==> src/rtl/param_lfsr_prng.sv <==
// Parameterised Fibonacci/Galois LFSR word generator with a valid/ready output.
// Latency: one cycle from an accepted advance to o_valid/o_data.
// Backpressure: while o_valid=1 and i_ready=0, state and output hold regardless of i_en.
module param_lfsr_prng #(
  parameter int unsigned      WIDTH = 16,
  parameter logic [WIDTH-1:0] TAPS  = 16'hB400,
  parameter logic [WIDTH-1:0] SEED  = 16'hACE1,
  parameter int unsigned      MODE  = 1,
  parameter int unsigned      OUT_W = 8,
  parameter int unsigned      STEPS = 1
) (
  input  logic             clk,
  input  logic             arst,
  input  logic             i_en,
  input  logic             i_load,
  input  logic [WIDTH-1:0] i_seed,
  input  logic             i_ready,
  output logic [OUT_W-1:0] o_data,
  output logic             o_valid,
  output logic             o_wrap,
  output logic             o_seed_fix
);

  // Reject illegal configurations at elaboration time.
  if (WIDTH < 3 || WIDTH > 32) begin : g_bad_width
    $error("param_lfsr_prng: WIDTH must be in 3..32");
  end
  if (SEED == '0) begin : g_bad_seed
    $error("param_lfsr_prng: SEED must be nonzero");
  end
  if (MODE > 1) begin : g_bad_mode
    $error("param_lfsr_prng: MODE must be 0 (Fibonacci) or 1 (Galois)");
  end
  if (OUT_W < 1 || OUT_W > WIDTH) begin : g_bad_outw
    $error("param_lfsr_prng: OUT_W must be in 1..WIDTH");
  end
  if (STEPS < 1 || STEPS > WIDTH) begin : g_bad_steps
    $error("param_lfsr_prng: STEPS must be in 1..WIDTH");
  end

  logic [WIDTH-1:0] state_q, state_d;
  logic [WIDTH-1:0] seed_q, seed_d;
  logic [OUT_W-1:0] data_q, data_d;
  logic             valid_q, valid_d;
  logic             wrap_q, wrap_d;
  logic             fix_q, fix_d;
  logic [WIDTH-1:0] adv_state;
  logic             advance;

  // Unrolled chain of STEPS single LFSR shifts starting from the current state.
  always_comb begin
    adv_state = state_q;
    for (int k = 0; k < int'(STEPS); k++) begin
      if (MODE == 0) begin
        adv_state = {adv_state[WIDTH-2:0], ^(adv_state & TAPS)};
      end else begin
        adv_state = (adv_state >> 1) ^ (adv_state[0] ? TAPS : '0);
      end
    end
  end

  // An advance needs enable, no load, and room in the output slot (empty or being consumed).
  assign advance = i_en && !i_load && (!valid_q || i_ready);

  // Next-state selection: load beats advance, advance beats a plain consume.
  always_comb begin
    state_d = state_q;
    seed_d  = seed_q;
    data_d  = data_q;
    valid_d = valid_q;
    wrap_d  = 1'b0;
    fix_d   = 1'b0;
    if (i_load) begin
      // A zero seed would lock the LFSR up, so it is replaced by SEED and flagged.
      if (i_seed == '0) begin
        state_d = SEED;
        seed_d  = SEED;
        fix_d   = 1'b1;
      end else begin
        state_d = i_seed;
        seed_d  = i_seed;
      end
      valid_d = 1'b0;
    end else if (advance) begin
      state_d = adv_state;
      data_d  = adv_state[OUT_W-1:0];
      valid_d = 1'b1;
      wrap_d  = (adv_state == seed_q);
    end else if (valid_q && i_ready) begin
      valid_d = 1'b0;
    end
  end

  // State registers; reset drops any pending word immediately.
  always_ff @(posedge clk or posedge arst) begin
    if (arst) begin
      state_q <= SEED;
      seed_q  <= SEED;
      data_q  <= '0;
      valid_q <= 1'b0;
      wrap_q  <= 1'b0;
      fix_q   <= 1'b0;
    end else begin
      state_q <= state_d;
      seed_q  <= seed_d;
      data_q  <= data_d;
      valid_q <= valid_d;
      wrap_q  <= wrap_d;
      fix_q   <= fix_d;
    end
  end

  assign o_data     = data_q;
  assign o_valid    = valid_q;
  assign o_wrap     = wrap_q;
  assign o_seed_fix = fix_q;

endmodule

==> config.mk <==
export PLATFORM = asap7
export DESIGN_NAME = param_lfsr_prng
export DESIGN_NICKNAME = d
export VERILOG_FILES = /design/src/rtl/param_lfsr_prng.sv
export SDC_FILE = /design/constraint.sdc
export NUM_CORES = 1
export LEC_CHECK = 0
export BUFFER_PORTS_ARGS = -buffer_cell BUFx2_ASAP7_75t_R
export CAP_MARGIN = 15
export CORE_ASPECT_RATIO = 1.2
export CORE_MARGIN = 0.75
export CORE_UTILIZATION = 55
export CORNER = BC
export CTS_CLUSTER_DIAMETER = 10
export CTS_CLUSTER_SIZE = 20
export DETAILED_ROUTE_END_ITERATION = 16
export PLACE_DENSITY = 0.77
export SLEW_MARGIN = 20
export SYNTH_ARGS = -nofsm -noshare
export SYNTH_HDL_FRONTEND = slang
export SYNTH_SLANG_ARGS = --single-unit
export TNS_END_PERCENT = 1
==> constraint.sdc <==
# times in ps, capacitances in fF
create_clock -name clk -period 185 [get_ports clk]
set_input_delay 9.25 -clock clk [delete_from_list [all_inputs] [get_ports clk]]
set_output_delay 9.25 -clock clk [all_outputs]
set_load 2 [all_outputs]
==> summary.md, run 1 <==
| Metric | Value |
|---|---|
| Syn Area/Cell | between 0.1 and 0.15 µm² |
| Post-layout worst setup margin | 18.4 ps |
| Synth Cell Area | roughly 33 µm² |
| H-tree depth | 2 |
| Initial DRC count | 60 |
| Vias in the first global route | between 2000 and 2500 |
| Maximum clock insertion buffer count | 2 |
| Root Buffer | BUFx2 |
| P&R area growth vs syn | 27.0% |
| Die Height | 10.0 µm |
| Final Skew | 4.31 ps |
| Final hold viol count | 0 |
| Commonest non-fill, non-tap cell in the layout | BUFx2 |
| ANT cells | 0 |
| DP Area | slightly below 40 µm² |
| Worst r2r src | o_valid |
| Critical Path End | seed_q[10] |
| R2R cell count | 5 |
| Core area | 59.2 µm² |
| Fin area | 42.4 µm² |
| Share of layout cells above drive strength 1 | 43.3% |
| IO Count | 32 |
| # rows | 31 |
| Final setup viols | 0 |
| Routed len/inst | 1.56 µm |
| Worst R2R Setup Slack | 19 ps |
| GPL Wtd Cong | around 0.50 |
| Critical Path AT | 192 ps |
| Grt total ovfl | 0 |
| Clock transition at path regs | 28 ps |
| Largest net degree at the start of global routing | 44 |
| Seq/Total Area, Yosys | just under 50% |
| Dpl cells | between 300 and 400 |
| Worst setup SP type | input port |
| Vias | 2408 |
| Drt total wl | 619 µm |
| DRC violations left | 0 |
| Setup crit end kind | register |
| Final setup TNS | 0 ps |
| DP HPWL | 425 µm |
| 1st-pass router iterations | 3 |
| Most frequent cells in the layout | BUFx2 (66), DFFASRHQNx1 (43), TIEHIx1 (43), INVx1 (31), OA21x2 (26) |
| Power Density | 19500 nW/µm² |
| TritonCTS Sinks | 43 |
| Nets | 355 |
| Clock Latency Late Sink | 40 ps |
| Max-Cap Viols | 0 |
| Status | completed |
| Worst vdd ir | between 4 and 5 mV |
| Post-route insts no fill | 397 |
| Fillers | 321 |
| Worst r2r dst | o_data[5] |
| Relative slew slack | 79.1% |
| GRT Util Overall | 9.23% |
| Hold WC Path Type | input port to register |
| Leakage | 20.7 nW |
| CTS Buf Count | 5 |
| CTS tree | done |
| DR vias/cell | roughly 6.1 |
| RSZ-0062 raised after global routing | no |
| Synthesized flop and latch total | 43 |
| Starting density of the core | 56.4% |
| Mapped Cells | between 200 and 250 |
| Setup crit start | i_seed[0] |
| Final min period | 167 ps |
| Synth Warn # | 1 |
| CP max FO | 12 |
| Slew Viols, Final | 0 |
| Die ar. | 86.4 µm² |
| Pre-CTS setup slack | -7.36 ps |
| Period utilization | 90.1% |
| DIE WIDTH | about 8.6 µm |
| Post_cts resized | 0 |
| Synth unique cells | 22 |
| Fmax | 6.00 GHz |
| Worst setup path category | input port to register |
| IO Port Bufs | 31 |
| Post-DRT Antenna Nets | 0 |
| Critical Path RT | 210 ps |
| Slew @ Worst Pin | 66.8 ps |
| First-pass GRT wire length | 1.02 mm |
## critical path, cell delays in order
cell     delay (ps)
BUFx2            11
BUFx2            14
OR4x1            28
OR5x1            33
OR4x1            48
OA211x2          41
INVx1             7
## worst min path at each step
| stage | to | start | cells past startpoint | slack (ps) |
|---|---|---|---|---|
| 2_1_floorplan | seed_q[7] | i_seed[7] | 2 | 11 |
| 3_3_place_gp | state_q[14] | i_seed[14] | 2 | 26 |
| 3_5_place_dp | state_q[14] | i_seed[14] | 2 | 26 |
| 4_1_cts | o_data[4] | arst | 4 | 0.3 |
| 5_1_grt | seed_q[5] | i_load | 3 | 4 |
| 6_report | seed_q[5] | i_load | 3 | 5 |
## where the power goes
part / leakage [nW] / internal [mW] / total [mW] / switching [mW]
Clock: 0.565 / 0.0920 / 0.200 / 0.108
Combinational: 15.1 / 0.147 / 0.260 / 0.113
Sequential: 5.12 / 0.334 / 0.365 / 0.0308
## synthesized netlist by cell type (all sizes together)
master	count	area, µm²
OR2	2	0.175
AO21	12	1.05
XOR2	3	0.481
OR3	5	0.437
AND4	5	0.510
DFFASRHQN	43	16.3
OA21	26	2.65
INV	31	1.36
TIEHI	1	0.0437
OA211	9	1.05
OR4	3	0.306
NAND2	22	1.92
AO32	4	0.467
OR5	1	0.117
AND2	9	0.787
AOI21	2	0.233
XNOR2	16	2.57
OAI21	8	0.933
BUF	13	1.02
AND3	3	0.262
NOR2	8	0.700
## final cells by class
class	count	area (µm²)	share of cell area (%)
repair buffers	72	5.60	13.2
tie cells	43	1.88	4.44
flip-flops and latches	43	16.3	38.5
well taps	62	1.81	4.27
clock buffers	8	0.787	1.86
multi-input cells	138	14.7	34.6
inverters	31	1.36	3.20
## what timing repair did
item	4_1_cts	5_1_grt
hold buffers	27	2
setup buffers	0	0
hold endpoints to repair	74	6
## routing by layer
metal	vias to the layer above	GRT usage, %	wire length [µm]
M1	910	-	-
M5	0	2.68	20
M2	1332	20.3	212
M3	141	19.7	327
M4	25	2.25	59
M6	0	0	0
M7	-	0	0
## metrics by stage
step / util (%) / power, mW / hold WS (ps)
after floorplan: - / 0.568 / 10.7
after global placement: 66.7 / 0.617 / 25.6
after detailed placement: 66.7 / 0.619 / 25.8
after CTS: 71.3 / 0.826 / 0.302
after global routing: 71.6 / 0.852 / 3.96
final: 71.6 / 0.825 / 5.28
## kinds of logic after synthesis
kind of cell | share of synthesized area [%]
simple gates | 15.6
xor+xnor | 9.13
other cells | 0.131
buf+inv | 7.12
flops | 48.8
compound gates | 19.1
## state kept, by name (all words and copies together) (netlist names)
name        count
o_wrap          1
o_seed_fix      1
o_valid         1
seed_q         16
state_q        16
o_data          8
Power figures use the tool's default switching activity.
==> run 2, diff against run 1 <==
==> constraint.sdc (replaced) <==
# times in ps, capacitances in fF
create_clock -name clk -period 185 [get_ports clk]
set_input_delay 18.5 -clock clk [delete_from_list [all_inputs] [get_ports clk]]
set_output_delay 18.5 -clock clk [all_outputs]
set_load 2 [all_outputs]
==> run 2 against run 1 <==
Against the previous run: die area did not move; largest power group unchanged; largest cell class unchanged; clock power rose by 2%; setup slack improved by 1.7 ps; sequential power barely moved; critical path type is now register to register.
==> summary.md, run 2 (synthesis gave the netlist of run 1 again) <==
| Metric | Value |
|---|---|
| Status | completed |
| IO Count | 32 |
| Most frequent cells in the layout | BUFx2 (47), DFFASRHQNx1 (43), TIEHIx1 (43), INVx1 (31), OA21x2 (26) |
| ANT cells | 0 |
| Routed len/inst | 1.58 µm |
| Clock Latency Late Sink | 39 ps |
| Die Height | 10.0 µm |
| Worst setup path category | register to register |
| Slew @ Worst Pin | between 60 and 70 ps |
| First-pass GRT wire length | 953 µm |
| Vias in the first global route | 2118 |
| Root Buffer | BUFx2 |
| Setup crit end kind | register |
| Dpl cells | 362 |
| CTS tree | done |
| GRT Util Overall | around 8.7% |
| Largest net degree at the start of global routing | between 40 and 50 |
| Final min period | 165 ps |
| Relative slew slack | 78.7% |
| Period utilization | 89.2% |
| DR vias/cell | 6.03 |
| Post-route insts no fill | 380 |
| DIE WIDTH | ~8.6 µm |
| P&R area growth vs syn | 23.5% |
| CP max FO | 12 |
| Nets | 339 |
| Area of the multi-input gates | 14.7 µm² |
| Maximum clock insertion buffer count | 2 |
| IO Port Bufs | 31 |
| CP max stage cell | DFFASRHQNx1 |
| CTS Buf Count | 5 |
| Final setup viols | 0 |
| Core area | 59.2 µm² |
| DP HPWL | 440 µm |
| Worst path most repeated cell | OA21x2 |
| Max-Cap Viols | 0 |
| Die ar. | about 86 µm² |
| Drt total wl | approximately 600 µm |
| Hold Worst Slack | 2.82 ps |
| Layout Utilization | 69.6% |
| Hold-fix buffer count after cts | 11 |
| TritonCTS Sinks | 43 |
| Final hold viol count | 0 |
| Grt total ovfl | 0 |
| Starting density of the core | 56.4% |
| # rows | 31 |
| Power, Total | 0.823 mW |
| CP Cell Sequence | OA21x2 > AND2x2 > BUFx3 > NAND2x1 > OA21x2 |
| RSZ-0062 raised after global routing | no |
| Final setup TNS | 0 ps |
| Critical Path RT | 212 ps |
| GPL Wtd Cong | 0.505 |
| Fmax | 6.06 GHz |
| Post_cts resized | 0 |
| Post-DRT Antenna Nets | 0 |
| Initial DRC count | 48 |
| Commonest non-fill, non-tap cell in the layout | BUFx2 |
| Fillers | 335 |
| Hold WC Path Type | input port to register |
| Critical Path AT | around 190 ps |
| Worst vdd ir | 5.09 mV |
| 1st-pass router iterations | 2 |
| Share of layout cells above drive strength 1 | approximately two fifths |
| Register area | about 16 µm² |
| Clock transition at path regs | 27 ps |
| Crit path buffers/inverters | 1 |
| DRC violations left | 0 |
| Setup bufs post-CTS | 0 |
| H-tree depth | 2 |
| Power Density | roughly 20000 nW/µm² |
| Vias | 2291 |
| Leakage | 20.2 nW |
| Worst setup SP type | register |
| Delay-heaviest family, CP | flip-flops |
| Final Skew | 3.21 ps |
| Max incr delay on CP | 57 ps |
| Slew Viols, Final | 0 |
==> run 2: cell count changes in the layout (fill, tap and decap cells not counted), sizes merged <==
cell	change
BUF	-17
==> run 2: worst reg2reg max path, stage by stage (launching register included) <==
cell	delay, ps
DFFASRHQNx1	57
OA21x2	28
AND2x2	19
BUFx3	21
NAND2x1	12
OA21x2	17
==> run 2: final cells by class <==
class	instances	share of cell area [%]
Clock buffer	7	1.87
Inverter	31	3.29
Multi-Input combinational cell	138	35.5
Sequential cell	43	39.5
Tap cell	62	4.38
Tie cell	43	4.56
Timing Repair Buffer	56	10.8
==> run 2: path summary, 6_finish.rpt <==
path	from	end	slack, ps	cells after the start
worst max-delay path	o_valid	o_data[5]	20	5
worst max register to register	o_valid	o_data[5]	20	5
min in group asynchronous	arst	o_data[2]	8	4
worst min-delay path	i_seed[14]	state_q[14]	3	3
max in group asynchronous	arst	state_q[15]	134	4
worst min register to register	seed_q[5]	seed_q[5]	41	1
==> run 2: report_power, final <==
group / switching, mW / total, mW / internal [mW]
registers: 0.0304 / 0.365 / 0.334
clock network: 0.108 / 0.205 / 0.0975
logic: 0.111 / 0.252 / 0.141
==> run 2: through the flow <==
step / setup WS [ps] / instance area (µm²)
finish: 20.0 / 41.2
detailed placement: -13.0 / 39.7
global route: 15.3 / 41.2
CTS: 20.1 / 41.2
floorplan: 8.37 / 35.2
global placement: -11.4 / 39.7
==> run 2: per-layer routing <==
layer | wire length (µm) | track usage (%) | share of wire [%] | vias up
M6 | 0 | 0 | 0 | 0
M7 | 0 | 0 | 0 | -
M2 | 217 | 18.1 | 36 | 1284
M4 | 42 | 2.30 | 7.0 | 27
M3 | 322 | 19.3 | 54 | 103
M5 | 16 | 2.33 | 2.7 | 0
M1 | - | - | - | 877
==> run 3, diff against run 2 <==
- ABC_AREA: not set -> 1
==> run 3 against run 2 <==
Against the previous run: setup slack worse by 7.9 ps; critical path type unchanged; die area is 5.1% higher; clock-buffer cell count is 1 lower; register-to-register slack worse by 8 ps; global-route usage hardly changed; utilization is 2.2 points lower; synthesized area is 6.0% higher; sequential share of layout area is 1.2 points lower; non-clock buffer count is 9 lower; first-iteration DRC count is 10% higher; maximum frequency is 4.6% lower.
==> summary.md, run 3 <==
| Metric | Value |
|---|---|
| Status | completed |
| CTS Buf Count | 5 |
| Synth area leaders | DFFASRHQNx1 (46%), XOR2x2 (6.8%), NOR2x1 (5.4%) |
| Clock transition at path regs | ~28 ps |
| Power, Total | 0.766 mW |
| ANT cells | 0 |
| Count leader, synth | DFFASRHQNx1 |
| Synth Warn # | 1 |
| CP max stage cell | DFFASRHQNx1 |
| Dpl cells | about 370 |
| Biggest area consumer among synthesized cells | DFFASRHQNx1 |
| Share of layout cells above drive strength 1 | 32.2% |
| IO Count | 32 |
| Setup crit end kind | register |
| Critical Path RT | 213 ps |
| Crit path buffers/inverters | 1 |
| Starting density of the core | approximately 56% |
| Synth unique cells | 26 |
| Root Buffer | BUFx2 |
| DP Area | about 40 µm² |
| RSZ-0062 raised after global routing | no |
| IO Port Bufs | 31 |
| DP HPWL | ~460 µm |
| Synth Cell Area | roughly 35 µm² |
| Grt total ovfl | 0 |
| Worst r2r src | o_valid |
| R2R cell count | 4 |
| Setup crit start | o_valid |
| Hold Startpoint | i_seed[15] |
| Hold endpoint | seed_q[15] |
| DR vias/cell | 5.77 |
| Mapped Cells | 236 |
| Relative slew slack | 77.3% |
| Final min period | 173 ps |
| Drt total wl | about 600 µm |
| P&R area growth vs syn | 20.0% |
| Final Skew | about 3.5 ps |
| Initial DRC count | 53 |
| Die Height | 10.3 µm |
| Final hold viol count | 0 |
| CP Cell Sequence | NOR2x1 > NOR2x2 > BUFx3 > AO221x1 |
| Clock Latency Late Sink | 41 ps |
| Fmax | ~5.8 GHz |
| Worst vdd ir | 4.04 mV |
| Routed len/inst | 1.52 µm |
| Maximum clock insertion buffer count | 2 |
| Largest net degree at the start of global routing | 44 |
| CTS tree | done |
| Delay-heaviest family, CP | flip-flops |
| Max-Cap Viols | 0 |
| Most frequent cells in the layout | BUFx2 (48), DFFASRHQNx1 (43), TIEHIx1 (43), INVx1 (39), NOR2x1 (22) |
| GRT Util Overall | 8.69% |
| Post-route insts no fill | 390 |
| Seq/Total Area, Yosys | between 40% and 50% |
| Die ar. | a little over 90 µm² |
| Hold depth | 4 |
| GPL Wtd Cong | 0.542 |
| Core area | 63.0 µm² |
| Worst setup SP type | register |
| Period utilization | a little over 90% |
| Worst setup path category | register to register |
| DRC violations left | 0 |
| CP max FO | 17 |
| # rows | 32 |
| Post-DRT Antenna Nets | 0 |
| Worst r2r dst | state_q[3] |
| Pre-CTS setup slack | ~19 ps |
| Final setup viols | 0 |
| DIE WIDTH | approximately 8.8 µm |
| Slew @ Worst Pin | 72.8 ps |
| Leakage | 19.6 nW |
| Post_cts resized | 0 |
| Vias in the first global route | 2175 |
| TritonCTS Sinks | 43 |
| Final setup TNS | 0 ps |
| Slew Viols, Final | 0 |
| Top cells by count, synth | DFFASRHQNx1 (43), INVx1 (39), NOR2x1 (22), XOR2x2 (15) |
| Nets | 346 |
| H-tree depth | 2 |
| WP depth | 4 |
| Commonest non-fill, non-tap cell in the layout | BUFx2 |
| 1st-pass router iterations | 2 |
| First-pass GRT wire length | 1.00 mm |
| Syn Area/Cell | 0.150 µm² |
| FFs w/ async S/R, synth | 100% |
| Fin area | 42.5 µm² |
| Critical Path AT | 201 ps |
| Setup bufs post-CTS | 0 |
| Area share of the leading cell type in the synthesized netlist | 46.1% |
| Vias | 2250 |
| Hold Worst Slack | 1.99 ps |
| Synthesized flop and latch total | 43 |
| Hold WC Path Type | input port to register |
| Power Density | 18000 nW/µm² |
| Layout Utilization | 67.4% |
| Synth Flop Type | DFFASRHQNx1 |
| Post-layout worst setup margin | about 12 ps |
| Worst R2R Setup Slack | 12 ps |
| Max incr delay on CP | roughly 53 ps |
## run 3: changes by cell type after synthesis, moves of 6 or more
cell,previous run,this run
NOR2x1,8,22
NAND2x1,22,14
BUFx2,12,2
OA21x2,26,6
OA211x2,9,0
AO221x1,0,7
XNOR2x2,16,3
AOI21x1,2,8
INVx1,31,39
XOR2x2,3,15
NAND3x1,0,11
## run 3: cells by family (layout without fill, tap and decap cells)
family / count (synthesis) / in the layout / share of synthesized area [%]
compound gates: 46 / 46 / 14.5
xor+xnor: 19 / 19 / 8.65
simple gates: 79 / 79 / 23.3
other cells: 1 / 43 / 0.124
buf+inv: 48 / 96 / 7.38
flops: 43 / 43 / 46.1
## run 3: per-layer routing
metal	global-route usage (%)	share of wire, %	wire length [µm]
M4	2.19	9.3	55
M2	19.7	36	213
M7	0	0	0
M6	0	0	0
M3	17.8	52	306
M5	2.90	2.7	16
## run 3: area by class of cell
class | count | area, µm²
clock buffers | 6 | 0.437
well taps | 64 | 1.87
inverters | 41 | 1.85
multi-input cells | 144 | 16.4
flip-flops and latches | 43 | 16.3
tie cells | 43 | 1.88
fillers | 361 | 20.5
clock inverters | 2 | 0.146
repair buffers | 47 | 3.56
## run 3: repair_timing
item	in CTS	in global routing
endpoints found under the setup margin	0	0
hold endpoints to repair	34	4
hold buffers	7	4
## run 3: worst max path at each step
stage	end	slack [ps]
2_1_floorplan	seed_q[0]	34
3_3_place_gp	state_q[2]	22
3_5_place_dp	state_q[3]	19
4_1_cts	state_q[3]	15
5_1_grt	state_q[2]	7
6_report	state_q[3]	12
## run 3: where the power goes
part           switching [mW]  leakage, nW  total, mW  internal (mW)
Clock                   0.116        0.359      0.166         0.0497
Combinational           0.121         14.3      0.246          0.125
Sequential             0.0353         4.93      0.355          0.320
Total                   0.272         19.6      0.766          0.494
## run 3: tightest hold or removal path, cell delays in order
cell and delay (ps):
BUFx2 11, AND2x2 13, AOI21x1 8, OAI21x1 6
